--- src/rtl/subneg_core_p.sv ---
// subneg_core_p -- single-instruction (SUBNEG) processor core.
//
// Each instruction is three words A, B, C at PC, PC+1, PC+2:
//   mem[B] <= mem[B] - mem[A]; if (mem[A] > mem[B]) PC <= C else PC <= PC+3.
// Memory is an external SRAM on a shared bus with an external address latch.
// Every bus access takes four cycles, and every output is registered, so the
// value a state assigns is visible on the pins during the following state.
// Writing to B == OUT_ADDR pulses out_stb instead of writing memory.
// A taken branch to its own address halts the core until reset.
//
// Optional feature: define SUBNEG_IN_PORT_EN to serve A == IN_ADDR from
// in_data instead of memory (in_ack pulses when the value is consumed).
module subneg_core_p #(
    parameter int unsigned   DW       = 8,
    parameter logic [DW-1:0] OUT_ADDR = {DW{1'b1}},
    parameter bit            SIGNED   = 1'b0,
    parameter logic [DW-1:0] IN_ADDR  = {{(DW-1){1'b1}}, 1'b0}
) (
    input  logic          clk,
    input  logic          reset,
    input  logic          run,
    input  logic [DW-1:0] bus_in,
    output logic [DW-1:0] bus_out,
    output logic [DW-1:0] bus_oe,
    output logic          mem_latch,
    output logic          mem_oe_n,
    output logic          mem_we_n,
    output logic          out_stb,
    output logic          halted,
    output logic [4:0]    dbg_state,
    input  logic [DW-1:0] in_data,
    output logic          in_ack
);

    // Read phases occupy states 0..19 in groups of four; the group selects
    // the address and the destination register of the access.
    localparam logic [4:0] S_FA0  = 5'd0;
    localparam logic [4:0] S_WR0  = 5'd20;
    localparam logic [4:0] S_WR1  = 5'd21;
    localparam logic [4:0] S_WR2  = 5'd22;
    localparam logic [4:0] S_WR3  = 5'd23;
    localparam logic [4:0] S_WR4  = 5'd24;
    localparam logic [4:0] S_HALT = 5'd25;

    localparam logic [2:0] G_FA = 3'd0;
    localparam logic [2:0] G_FB = 3'd1;
    localparam logic [2:0] G_FC = 3'd2;
    localparam logic [2:0] G_RA = 3'd3;

    localparam logic [DW-1:0] C_ONE   = DW'(1);
    localparam logic [DW-1:0] C_TWO   = DW'(2);
    localparam logic [DW-1:0] C_THREE = DW'(3);

    logic [4:0]    r_state;
    logic [DW-1:0] r_pc;
    logic [DW-1:0] r_a;
    logic [DW-1:0] r_b;
    logic [DW-1:0] r_c;
    logic [DW-1:0] r_va;
    logic [DW-1:0] r_vb;
    logic [DW-1:0] r_bus_out;
    logic          r_latch;
    logic          r_oe_n;
    logic          r_we_n;
    logic          r_out_stb;
    logic          r_halted;
    logic          r_in_ack;
    logic          r_self_loop;

    logic [2:0]    w_group;
    logic [1:0]    w_phase;
    logic [DW-1:0] w_addr;
    logic          w_taken;
    logic          w_in_sel;

    assign w_group = r_state[4:2];
    assign w_phase = r_state[1:0];

    // Operands and addresses are plain bit patterns; only the branch
    // compare cares about signedness. All sums wrap naturally at DW bits.
    assign w_taken = SIGNED ? ($signed(r_va) > $signed(r_vb)) : (r_va > r_vb);

`ifdef SUBNEG_IN_PORT_EN
    assign w_in_sel = (w_group == G_RA) && (r_a == IN_ADDR);
`else
    logic w_unused_cfg;
    assign w_in_sel     = 1'b0;
    assign w_unused_cfg = ^IN_ADDR;
`endif

    // Bus address for the read access of the current state group.
    always_comb begin
        // NOTE: the default assignment comes first so every path assigns
        // w_addr and no latch is inferred.
        w_addr = r_pc;
        case (w_group)
            G_FB:    w_addr = r_pc + C_ONE;
            G_FC:    w_addr = r_pc + C_TWO;
            G_RA:    w_addr = r_a;
            3'd4:    w_addr = r_b;
            default: w_addr = r_pc;
        endcase
    end

    // Bus sequencer: one state per bus cycle, reads then the write-back.
    always_ff @(posedge clk) begin
        // NOTE: all state uses non-blocking assignments so every register
        // samples pre-edge values, independent of statement order.
        if (reset) begin
            r_state     <= S_FA0;
            r_pc        <= '0;
            r_a         <= '0;
            r_b         <= '0;
            r_c         <= '0;
            r_va        <= '0;
            r_vb        <= '0;
            r_bus_out   <= '0;
            r_latch     <= 1'b0;
            r_oe_n      <= 1'b1;
            r_we_n      <= 1'b1;
            r_out_stb   <= 1'b0;
            r_halted    <= 1'b0;
            r_in_ack    <= 1'b0;
            r_self_loop <= 1'b0;
        end else begin
            r_in_ack <= 1'b0;
            case (r_state)
                S_WR0: begin
                    r_bus_out <= r_b;
                    r_latch   <= 1'b0;
                    r_oe_n    <= 1'b1;
                    r_state   <= S_WR1;
                end
                S_WR1: begin
                    r_latch <= 1'b1;
                    r_state <= S_WR2;
                end
                S_WR2: begin
                    r_bus_out <= r_vb - r_va;
                    r_state   <= S_WR3;
                end
                S_WR3: begin
                    if (r_b != OUT_ADDR) r_we_n <= 1'b0;
                    else                 r_out_stb <= 1'b1;
                    r_pc        <= w_taken ? r_c : r_pc + C_THREE;
                    r_self_loop <= w_taken && (r_c == r_pc);
                    r_state     <= S_WR4;
                end
                S_WR4: begin
                    r_we_n    <= 1'b1;
                    r_out_stb <= 1'b0;
                    r_state   <= r_self_loop ? S_HALT : S_FA0;
                end
                S_HALT: begin
                    r_halted  <= 1'b1;
                    r_oe_n    <= 1'b0;
                    r_latch   <= 1'b0;
                    r_we_n    <= 1'b1;
                    r_out_stb <= 1'b0;
                end
                default: begin
                    if (r_state > S_HALT) begin
                        r_state <= S_FA0;
                    end else begin
                        case (w_phase)
                            2'd0: begin
                                r_latch   <= 1'b0;
                                r_oe_n    <= 1'b1;
                                r_we_n    <= 1'b1;
                                r_out_stb <= 1'b0;
                                if (r_state != S_FA0 || run) begin
                                    r_bus_out <= w_addr;
                                    r_state   <= r_state + 5'd1;
                                end
                            end
                            2'd1: begin
                                if (!w_in_sel) r_latch <= 1'b1;
                                r_state <= r_state + 5'd1;
                            end
                            2'd2: begin
                                if (w_in_sel) r_in_ack <= 1'b1;
                                else          r_oe_n   <= 1'b0;
                                r_state <= r_state + 5'd1;
                            end
                            default: begin
                                case (w_group)
                                    G_FA:    r_a  <= bus_in;
                                    G_FB:    r_b  <= bus_in;
                                    G_FC:    r_c  <= bus_in;
                                    G_RA:    r_va <= w_in_sel ? in_data : bus_in;
                                    default: r_vb <= bus_in;
                                endcase
                                r_state <= r_state + 5'd1;
                            end
                        endcase
                    end
                end
            endcase
        end
    end

    assign bus_out   = r_bus_out;
    assign bus_oe    = {DW{r_oe_n}};
    assign mem_latch = r_latch;
    assign mem_oe_n  = r_oe_n;
    assign mem_we_n  = r_we_n;
    assign out_stb   = r_out_stb;
    assign halted    = r_halted;
    assign dbg_state = r_state;
    assign in_ack    = r_in_ack;

endmodule

--- config.mk ---
export PLATFORM = ihp-sg13g2
export DESIGN_NAME = subneg_core_p
export DESIGN_NICKNAME = d
export VERILOG_FILES = /design/src/rtl/subneg_core_p.sv
export SDC_FILE = /design/constraint.sdc
export NUM_CORES = 1
export LEC_CHECK = 0
export ABC_AREA = 1
export BUFFER_PORTS_ARGS = -buffer_cell sg13g2_buf_2
export CORE_MARGIN = 20
export CORE_UTILIZATION = 45
export DETAILED_ROUTE_END_ITERATION = 12
export PLACE_DENSITY_LB_ADDON = 0.08
export SETUP_SLACK_MARGIN = 0.15
export SLEW_MARGIN = 20
export SYNTH_ARGS = -nofsm -noshare
export SYNTH_HDL_FRONTEND = slang
export SYNTH_SLANG_ARGS = --single-unit
--- constraint.sdc ---
create_clock -name clk -period 3.7 [get_ports clk]
set_input_delay 0.555 -clock clk [delete_from_list [all_inputs] [get_ports clk]]
set_output_delay 0.555 -clock clk [all_outputs]
set_load 0.05 [all_outputs]
==> flow_summary.ini, run 1 <==
[floorplan]
start_util_pct = 47.19
die_x_um = 166.3
io_pins = 46
chipHeight_um = 166.3
dieArea_um2 = 27650
rows = 32
core_area_um2 = 15210
n_tap_cell = 0

[sta]
worstMarginPinSlew_ns = 0.3695
maxSlewHeadroom_pct = 85.26
tns_ns = 0
finalCritPeriodShare_pct = 51.84
worst_hold_slack_ns = 0.2893
drv_fanout = 1
fmax_mhz = 521.4
setup_viol = 0
period_needed_ns = 1.918
skew_ns = 0.005565
rsz0062_at_grt = false
finalHoldViolations = 0
drv_slew = 0

[power]
combPwrFrac_pct = 9.4
p_leak_nw = 455.2
pwr-share-seq_pct = 58.9
p_per_area_nw_per_um2 = 207.7
power_frac_clock_pct = 31.7
p_int_w = 0.001390
switching_share_pct = 19.90
p_sw_w = 0.0003453
ir_worst_vdd_mv = 3.416

[worst_setup_path]
crit_type = flip-flop to flip-flop
cp-end-kind = flip-flop
slowest_delay_ns = 0.32
slowest_stage = nand3_1
cp.arrival_ns = 2.13
r2r_start = r_va[0]$_SDFFE_PP0P_
path_common_cell = nand2_2
crit_chain = inv_4 -> nor2_2 -> o21ai_1 -> nand2_2 -> nand2_2 -> nand2_2 -> nand2_2 -> nand2_2 -> nand2_2 -> nand2_2 -> nand2_2 -> nand2_2 -> nand3_1 -> nand2_2 -> buf_1 -> nor2_2 -> a21oi_1 -> a21oi_1
crit_buf_inv = 2
start_kind = flip-flop
crit_path_max_fanout = 8
cp-startpoint = r_va[0]$_SDFFE_PP0P_
crit_family = simple AND/OR/NAND/NOR gates
cp.required_ns = 3.91

[yosys]
syn_inst = 515
synth-seq-cells = 67
synth.distinct_cells = 32
seq_area_frac_synth_pct = 45.73
yosysWarnings = 1
postSynthAreaPerCell_um2 = 13.94
synth_area_um2 = 7178

[flow_run]
drv_cap = 0

[routing]
ant_nets = 0
dr_wl_metal3_um = 6563
drcViolationCount = 0
num_vias = 3600
avgRoutedWirePerCell_um = 22.33
drt_iter0_markers = 248
via_per_inst = 5.625
wl_metal4_um = 528
drt-total-wl_um = 14290
metal2Wirelength_um = 7202
dr.pass1.iters = 4

[cells_and_area]
fillCellCount = 910
final_nets = 648
layout-drive-gt1-share_pct = 13.75
area_growth_syn_to_layout_pct = 16.43
final_cell_count_no_fill = 640
antenna_cells = 0
fin_area_um2 = 8357

[placement]
place_area_um2 = 7894
dp_cells = 610
gp_congestion = 0.5307
dp_hpwl_um = 11250
port_buffers = 36

[clock_tree]
cts-root-buf = buf_4
cts_tree = done
postCtsSetupBuffers = 0
cts_hold_buf = 0
clk_path_buf_depth = 2
cts_sinks = 67
cts_resized = 0
clk_pin_slew_ns = 0.03
cts_buffers = 17
cts-htree-levels = 4
clk_latency_ns = 0.34

[global_routing]
grt_pass1_vias = 3457
groute.usage.overall_pct = 7.111
overflow = 0
antenna_found_initial = 0
grt_max_degree = 17
grt_pass1_wl_um = 22330

[hold_path]
hp-class = flip-flop to flip-flop
min-delay-start = halted$_SDFFE_PP0P_

[run_status]
outcome = complete, but fails checks
violations = fanout limit
power groups by stage:
stage          logic (W)  registers (W)  clock network (W)
2_1_floorplan  0.0000813        0.00106                  0
3_3_place_gp    0.000162        0.00103                  0
3_5_place_dp    0.000163        0.00103                  0
4_1_cts         0.000163        0.00102           0.000566
5_1_grt         0.000178        0.00102           0.000595
6_report        0.000163        0.00102           0.000550
cell type report:
type	instances	area (um^2)	area share, %
timing repair buffer	60	500.8	5.992
multi-input combinational	339	3190	38.17
sequential	67	3282	39.27
tie	68	493.5	5.905
clock buffer	17	391.9	4.690
clock inverter	13	70.76	0.8467
inverter	76	428.2	5.124
cell families after synthesis:
kind of cell / synth area share, %
compound gates: 21.84
xor+xnor: 3.640
buf+inv: 9.631
flops: 45.73
other cells: 0.2022
simple gates: 18.96
final timing paths:
kind                            cells after the start                    to  slack (ns)
worst max-delay path                               18  r_pc[0]$_SDFFE_PP0P_        1.78
worst min-delay path                                2   halted$_SDFFE_PP0P_        0.29
worst max register to register                     18  r_pc[0]$_SDFFE_PP0P_        1.78
worst min register to register                      2   halted$_SDFFE_PP0P_        0.29
routing by layer:
layer / GRT usage, % / part of all wire [%]
Metal2: 17.70 / 50
Metal3: 11.43 / 46
Metal4: 0.03236 / 3.7
Metal5: 0 / 0
tightest hold or removal path: cells and delay by family (launching register included):
family	cells	cell delay, ns
buffers and inverters	1	0.03
flip-flops	1	0.18
AO/OA/AOI/OAI	1	0.05
synthesized netlist by cell type:
library cell  number  area [um^2]
nand4_1            2        21.77
nor3_2             1        16.33
inv_2              2        14.52
a21oi_1           69        626.0
buf_8              1        23.59
tielo              1        7.258
nand2b_1           2        18.14
buf_1             27        196.0
nand3b_1           1        12.70
buf_4              3        43.55
a21oi_2            2        29.03
a21o_1             2        25.40
nand2_1           55        399.2
nor2_1            28        203.2
and2_1             2        18.14
or2_2              1        10.89
xnor2_1           11        159.7
xor2_1             7        101.6
nor2b_1            3        27.22
nor4_1             5        54.43
a221oi_1          11        159.7
and3_1             1        12.70
nand3_1           22        199.6
inv_1             72        391.9
nor3_1             8        72.58
tiehi              1        7.258
a22oi_1            6        65.09
nand2_2           21        228.6
o21ai_1           73        662.3
inv_4              2        21.77
dfrbpq_1          67         3282
nor2_2             6        65.32
sequential cells by signal, summed over array words and instances, names as in the netlist, 5 cells and up:
signal,flops
r_b,8
r_a,8
r_pc,8
r_c,8
bus_out,8
r_va,8
r_vb,8
dbg_state,5
cells in the final DEF, fill, tap and decap left out, drive strengths merged:
cell and count:
nand3b 1, xnor2 11, nor4 5, nand2 76
nand2b 2, xor2 7, and3 1, nor2b 3
inv 89, a22oi 6, dfrbpq 67, a21oi 71
nor3 9, and2 2, or2 1, a21o 2
a221oi 11, nand3 22, nand4 2, o21ai 73
nor2 34, tielo 1, buf 77, tiehi 67
metrics by stage:
stage                     utilization, %  power [W]  setup WS (ns)
after detailed placement           51.90   0.001196          1.796
after global placement             51.90   0.001194          1.830
after global routing               54.94   0.001797          1.594
after floorplan                        -   0.001146          2.243
final                              54.94   0.001735          1.782
after CTS                          54.94   0.001752          1.773
No activity file was read; power rests on OpenSTA's default activity.
==> inputs of run 2 (changes only) <==
- ABC_AREA: 1 -> 0
- clock period: 3.7 -> 1.8 ns (I/O delays scaled with it)
==> run 2 against run 1 <==
Compared with the run above: hold slack lost 0.18 ns; sequential power grew 130%; the run still ends with fanout limit unresolved; largest cell class is now multi-input gates; total power grew to 2.9 times the previous value; via count grew 21%; fmax grew 26%; combinational power grew to 9.8 times the previous value.
==> flow_summary.ini, run 2 <==
[run_status]
outcome = complete, but fails checks
violations = fanout limit

[sta]
period_needed_ns = 1.522
skew_ns = 0.005094
worstMarginPinSlew_ns = 0.3481
drv_slew = 0
final.setup.worst_slack_ns = 0.2782
finalCritPeriodShare_pct = 84.55
setup_viol = 0
rsz0062_at_grt = false
finalHoldViolations = 0
fmax_mhz = 657.1
tns_ns = 0
maxSlewHeadroom_pct = 86.12
drv_fanout = 1

[worst_setup_path]
crit_buf_inv = 2
crit_path_max_fanout = 7
slowest_stage = dfrbpq_1
cp-startpoint = dbg_state[4]$_SDFFE_PP0P_
cp.required_ns = 2.01
cp.arrival_ns = 1.73
slowest_delay_ns = 0.25
crit_chain = buf_2 -> buf_1 -> nor4_1 -> a221oi_1 -> a221oi_1 -> nor2b_1 -> or4_1 -> a21oi_1
path_common_cell = a221oi_1
start_kind = flip-flop
cp-end-kind = flip-flop
r2r_start = dbg_state[4]$_SDFFE_PP0P_
crit_family = compound AO/OA/AOI/OAI gates
crit_type = flip-flop to flip-flop

[placement]
gp_congestion = 0.5024
dp_slack_ns = 0.2671
port_buffers = 36
dp_hpwl_um = 13870

[hold_path]
hp-class = input pin to flip-flop
min-delay-start = reset

[yosys]
seq_area_frac_synth_pct = 39.60
synthTopCellsByArea = dfrbpq_1 (40%), a21oi_1 (8.1%), nand2_1 (7.3%), o21ai_1 (4.5%), nor2_1 (3.7%)
synth_largest_area_cell = dfrbpq_1
postSynthAreaPerCell_um2 = 14.00
synth.distinct_cells = 41
synth-seq-cells = 67
syn_inst = 592
yosysWarnings = 1
yosys.area.top_type_share_pct = 39.60
netlist_top_cells_count = nand2_1 (83), a21oi_1 (74), dfrbpq_1 (67), nor2_1 (42), o21ai_1 (41)
synth_area_um2 = 8288
synthFlopType = dfrbpq_1
synth_most_common_cell = nand2_1

[routing]
drt_iter0_markers = 218
drt-total-wl_um = 17900
ant_nets = 0
num_vias = 4354
avgRoutedWirePerCell_um = 24.97
via_per_inst = 6.073
drcViolationCount = 0
dr.pass1.iters = 4

[power]
ir_worst_vdd_mv = 9.523
p_int_w = 0.003447
p_leak_nw = 566.7
power_frac_clock_pct = 22.4
p_per_area_nw_per_um2 = 547.5
pwr-share-seq_pct = 46.3
switching_share_pct = 32.62
p_sw_w = 0.001669
combPwrFrac_pct = 31.2

[floorplan]
rows = 35
start_util_pct = 46.28
chipHeight_um = 175.7
die_x_um = 175.7
io_pins = 46
core_area_um2 = 17910
n_tap_cell = 0
dieArea_um2 = 30880

[clock_tree]
clk_pin_slew_ns = 0.04
clk_latency_ns = 0.33
cts-htree-levels = 4
cts_buffers = 17
cts_hold_buf = 0
cts_tree = done
cts-root-buf = buf_4
postCtsSetupBuffers = 0
clk_path_buf_depth = 2
cts_sinks = 67

[global_routing]
overflow = 0
grt_max_degree = 17
groute.usage.overall_pct = 7.960
grt_pass1_vias = 4298
grt_pass1_wl_um = 28080
antenna_found_initial = 0

[cells_and_area]
layout_commonest_cell = nand2_1
area_growth_syn_to_layout_pct = 12.74
final_cell_mix = nand2_1 (82), a21oi_1 (74), dfrbpq_1 (67), tiehi (67), nor2_1 (42)
fillCellCount = 1073
layout-drive-gt1-share_pct = 10.88
antenna_cells = 0
final_nets = 725

[flow_run]
drv_cap = 0
==> run 2: cell count changes in the layout (fill, tap and decap cells not counted), moves of 7 or more <==
cell,delta
o21ai_1,-32
nand2b_1,+26
mux2_1,+7
a22oi_1,+8
nor2b_1,+15
inv_1,-51
nand2_2,-19
nor2_1,+14
nand2_1,+27
nand4_1,+8
buf_1,+15
and2_1,+13
nor3_1,+7
==> run 2: per-layer routing <==
metal / share of wire, % / vias up / global-route usage, % / wire, um
Metal5: 0 / - / 0 / 0
Metal4: 2.4 / 0 / 0 / 429
Metal3: 47 / 96 / 13.08 / 8432
Metal2: 50 / 2008 / 19.50 / 9039
Metal1: - / 2250 / - / -
==> run 2: final timing paths <==
kind	endpoint	slack (ns)	depth (start not counted)
hold reg to reg	out_stb$_SDFFE_PP0P_	0.29	2
setup reg to reg	bus_out[3]$_SDFFE_PP0P_	0.28	8
hold / removal	r_pc[1]$_SDFFE_PP0P_	0.10	2
setup / recovery	bus_out[3]$_SDFFE_PP0P_	0.28	8
==> run 2: power by group through the flow <==
| stage | combinational (W) | sequential [W] | clock [W] |
|---|---|---|---|
| 2_1_floorplan | 0.00104 | 0.00259 | 0 |
| 3_3_place_gp | 0.00159 | 0.00239 | 0 |
| 3_5_place_dp | 0.00159 | 0.00239 | 0 |
| 4_1_cts | 0.00159 | 0.00237 | 0.00118 |
| 5_1_grt | 0.00174 | 0.00239 | 0.00123 |
| 6_report | 0.00160 | 0.00237 | 0.00115 |
==> run 2: logic make-up (layout without fill, tap and decap cells) <==
logic type | after synthesis | count (layout) | synth area share (%)
xor gates and xnor gates | 19 | 19 | 3.328
other | 2 | 68 | 0.1751
and+or+nand+nor | 274 | 274 | 29.31
muxes | 8 | 8 | 1.773
DFF | 67 | 67 | 39.60
buffers and inverters | 73 | 132 | 8.035
AOI/OAI and AO/OA | 149 | 149 | 17.77
==> run 2: layout make-up <==
| cell class | count | area [um^2] | share of cell area [%] |
|---|---|---|---|
| sequential | 67 | 3282 | 35.13 |
| clock buffer | 17 | 391.9 | 4.194 |
| multi-input combinational | 450 | 4329 | 46.33 |
| tie | 68 | 493.5 | 5.282 |
| clock inverter | 13 | 70.76 | 0.7573 |
| timing repair buffer | 80 | 655.0 | 7.010 |
| inverter | 22 | 121.6 | 1.301 |
==> run 2: what timing repair did <==
action / in CTS / in global routing
setup endpoints to repair: 0 / 7
resized for setup: 0 / 2
endpoints found under the hold margin: 0 / 0
==> run 2: worst register-to-register path, delay by kind of cell (launching register included) <==
family	cells	stage delay [ns]
simple gates	3	0.40
compound gates	3	0.46
flops	1	0.25
buf+inv	2	0.29
==> run 2: stage by stage <==
step	hold WS [ns]	instances	total power [W]	instance area [um^2]	util, %
6_report	0.1049	717	0.005116	9344	52.18
3_3_place_gp	0.2802	687	0.003975	8876	49.56
4_1_cts	0.09748	717	0.005144	9339	52.15
5_1_grt	0.09507	717	0.005367	9344	52.18
3_5_place_dp	0.2841	687	0.003979	8876	49.56
2_1_floorplan	0.2720	658	0.003635	8767	-
==> inputs of run 3 (changes only) <==
- clock period: 1.8 -> 1.4 ns (I/O delays scaled with it)
==> run 3 against run 2 <==
Compared with the run above: the run still ends with fanout limit unresolved; clock skew up 0.0054 ns; final area up 9.7%; register-to-register slack worse by 0.22 ns; first-iteration DRC count up 38%; setup slack worse by 0.22 ns; wire length up 9.2%; sequential power up 30%; hold slack worse by 0.021 ns; die area unchanged; critical path depth unchanged; clock-buffer cell count unchanged; largest cell class unchanged; largest power group unchanged; highest routed layer is now Metal5.
==> flow_summary.ini, run 3 (synthesized netlist as in run 2, its figures left out) <==
[clock_tree]
clk_pin_slew_ns = 0.04
clk_path_buf_depth = 2
cts_buffers = 17
cts_sinks = 67
cts_tree = done
cts_hold_buf = 0
cts-root-buf = buf_4
clk_latency_ns = 0.34
cts-htree-levels = 4

[cells_and_area]
seqCellArea_um2 = 3311
antenna_cells = 0
final_nets = 810
layout_commonest_cell = buf_1
area_growth_syn_to_layout_pct = 23.71
final_cell_mix = buf_1 (100), nand2_1 (79), a21oi_1 (67), tiehi (67), buf_2 (56)
final_cell_count_no_fill = 802
fillCellCount = 1034
multiInputGateArea_um2 = 4463
layout-drive-gt1-share_pct = 17.96

[sta]
period_needed_ns = 1.341
worst_hold_slack_ns = 0.08423
skew_ns = 0.01047
worstMarginPinSlew_ns = 0.3367
rsz0062_at_grt = true
finalCritPeriodShare_pct = 95.77
maxSlewHeadroom_pct = 86.57
fmax_mhz = 745.9
final.setup.worst_slack_ns = 0.05925
setup_viol = 0
drv_slew = 0
finalHoldViolations = 0
drv_fanout = 1
tns_ns = 0

[floorplan]
io_pins = 46
rows = 35
dieArea_um2 = 30880
n_tap_cell = 0
chipHeight_um = 175.7
start_util_pct = 46.28
core_area_um2 = 17910
die_x_um = 175.7

[run_status]
violations = fanout limit
outcome = complete, but fails checks

[power]
switching_share_pct = 32.94
p_per_area_nw_per_um2 = 673.5
power_w = 0.006905
ir_worst_vdd_mv = 8.020
pwr-share-seq_pct = 44.4
power_frac_clock_pct = 21.8
p_int_w = 0.004630
p_sw_w = 0.002274
combPwrFrac_pct = 33.7
p_leak_nw = 521.6

[routing]
dr.pass1.iters = 5
ant_nets = 0
avgRoutedWirePerCell_um = 24.38
num_vias = 4718
drt-total-wl_um = 19550
via_per_inst = 5.883
drcViolationCount = 0
drt_iter0_markers = 300

[global_routing]
grt_max_degree = 17
overflow = 0
grt_pass1_vias = 4623
antenna_found_initial = 0
groute.usage.overall_pct = 8.545
grt_pass1_wl_um = 30240

[worst_setup_path]
cp-end-kind = flip-flop
cp.required_ns = 1.62
crit_path_max_fanout = 6
cp.arrival_ns = 1.56
start_kind = flip-flop
crit_type = flip-flop to flip-flop

[flow_run]
drv_cap = 0

[placement]
dp_cells = 722
dp_hpwl_um = 14560
gp_congestion = 0.5368
dp_slack_ns = 0.02478
port_buffers = 36

[hold_path]
hp-class = input pin to flip-flop
==> run 3: cell count changes in the layout (fill, tap and decap cells not counted), moves of 5 or more <==
cell,change
dfrbpq_1,-16
a21oi_2,+7
buf_4,+5
dfrbpq_2,+16
buf_1,+61
a21oi_1,-7
buf_2,+15
==> run 3: through the flow <==
step,cell area (um^2),util (%)
floorplan,8814,-
global placement,9183,51.28
detailed placement,9183,51.28
CTS,10070,56.22
global route,10250,57.25
finish,10250,57.25
==> run 3: critical path, stage by stage (launching register included) <==
cell      delay, ns
dfrbpq_2       0.24
buf_8          0.10
nor2b_2        0.11
and2_1         0.11
a21oi_2        0.03
a221oi_1       0.22
a21oi_1        0.12
a221oi_1       0.19
nand2b_1       0.11
==> run 3: final timing paths <==
check | end | start | depth (start not counted) | slack [ns]
max | bus_out[4]$_SDFFE_PP0P_ | dbg_state[4]$_SDFFE_PP0P_ | 8 | 0.06
min | r_va[7]$_SDFFE_PP0P_ | bus_in[7] | 3 | 0.08
max reg2reg | bus_out[4]$_SDFFE_PP0P_ | dbg_state[4]$_SDFFE_PP0P_ | 8 | 0.06
min reg2reg | halted$_SDFFE_PP0P_ | halted$_SDFFE_PP0P_ | 2 | 0.29
==> run 3: timing repair <==
item	4_1_cts	5_1_grt
endpoints found under the hold margin	0	0
setup endpoints to repair	25	41
setup buffers	40	10
gates resized for setup	34	20
pin swaps	31	18
==> run 3: cell type report <==
class,count,share of cell area (%)
Clock buffer,17,3.822
Sequential cell,67,32.30
Tie cell,68,4.813
Clock inverter,13,0.6901
Timing Repair Buffer,165,13.66
Inverter,22,1.186
Multi-Input combinational cell,450,43.53
==> run 3: metal layers <==
metal | GRT usage (%) | up-vias | wire (um)
Metal3 | 13.46 | 180 | 8626
Metal2 | 21.39 | 2106 | 9757
Metal5 | 0 | - | 60
Metal4 | 0.3091 | 5 | 1111
Metal1 | - | 2427 | -
==> run 3: power by group through the flow <==
| stage | Clock (W) | Combinational (W) | Sequential [W] |
|---|---|---|---|
| 6_report | 0.00151 | 0.00233 | 0.00307 |
| 5_1_grt | 0.00163 | 0.00250 | 0.00309 |
| 3_5_place_dp | 0 | 0.00212 | 0.00309 |
| 3_3_place_gp | 0 | 0.00210 | 0.00309 |
| 4_1_cts | 0.00154 | 0.00223 | 0.00306 |
| 2_1_floorplan | 0 | 0.00138 | 0.00335 |
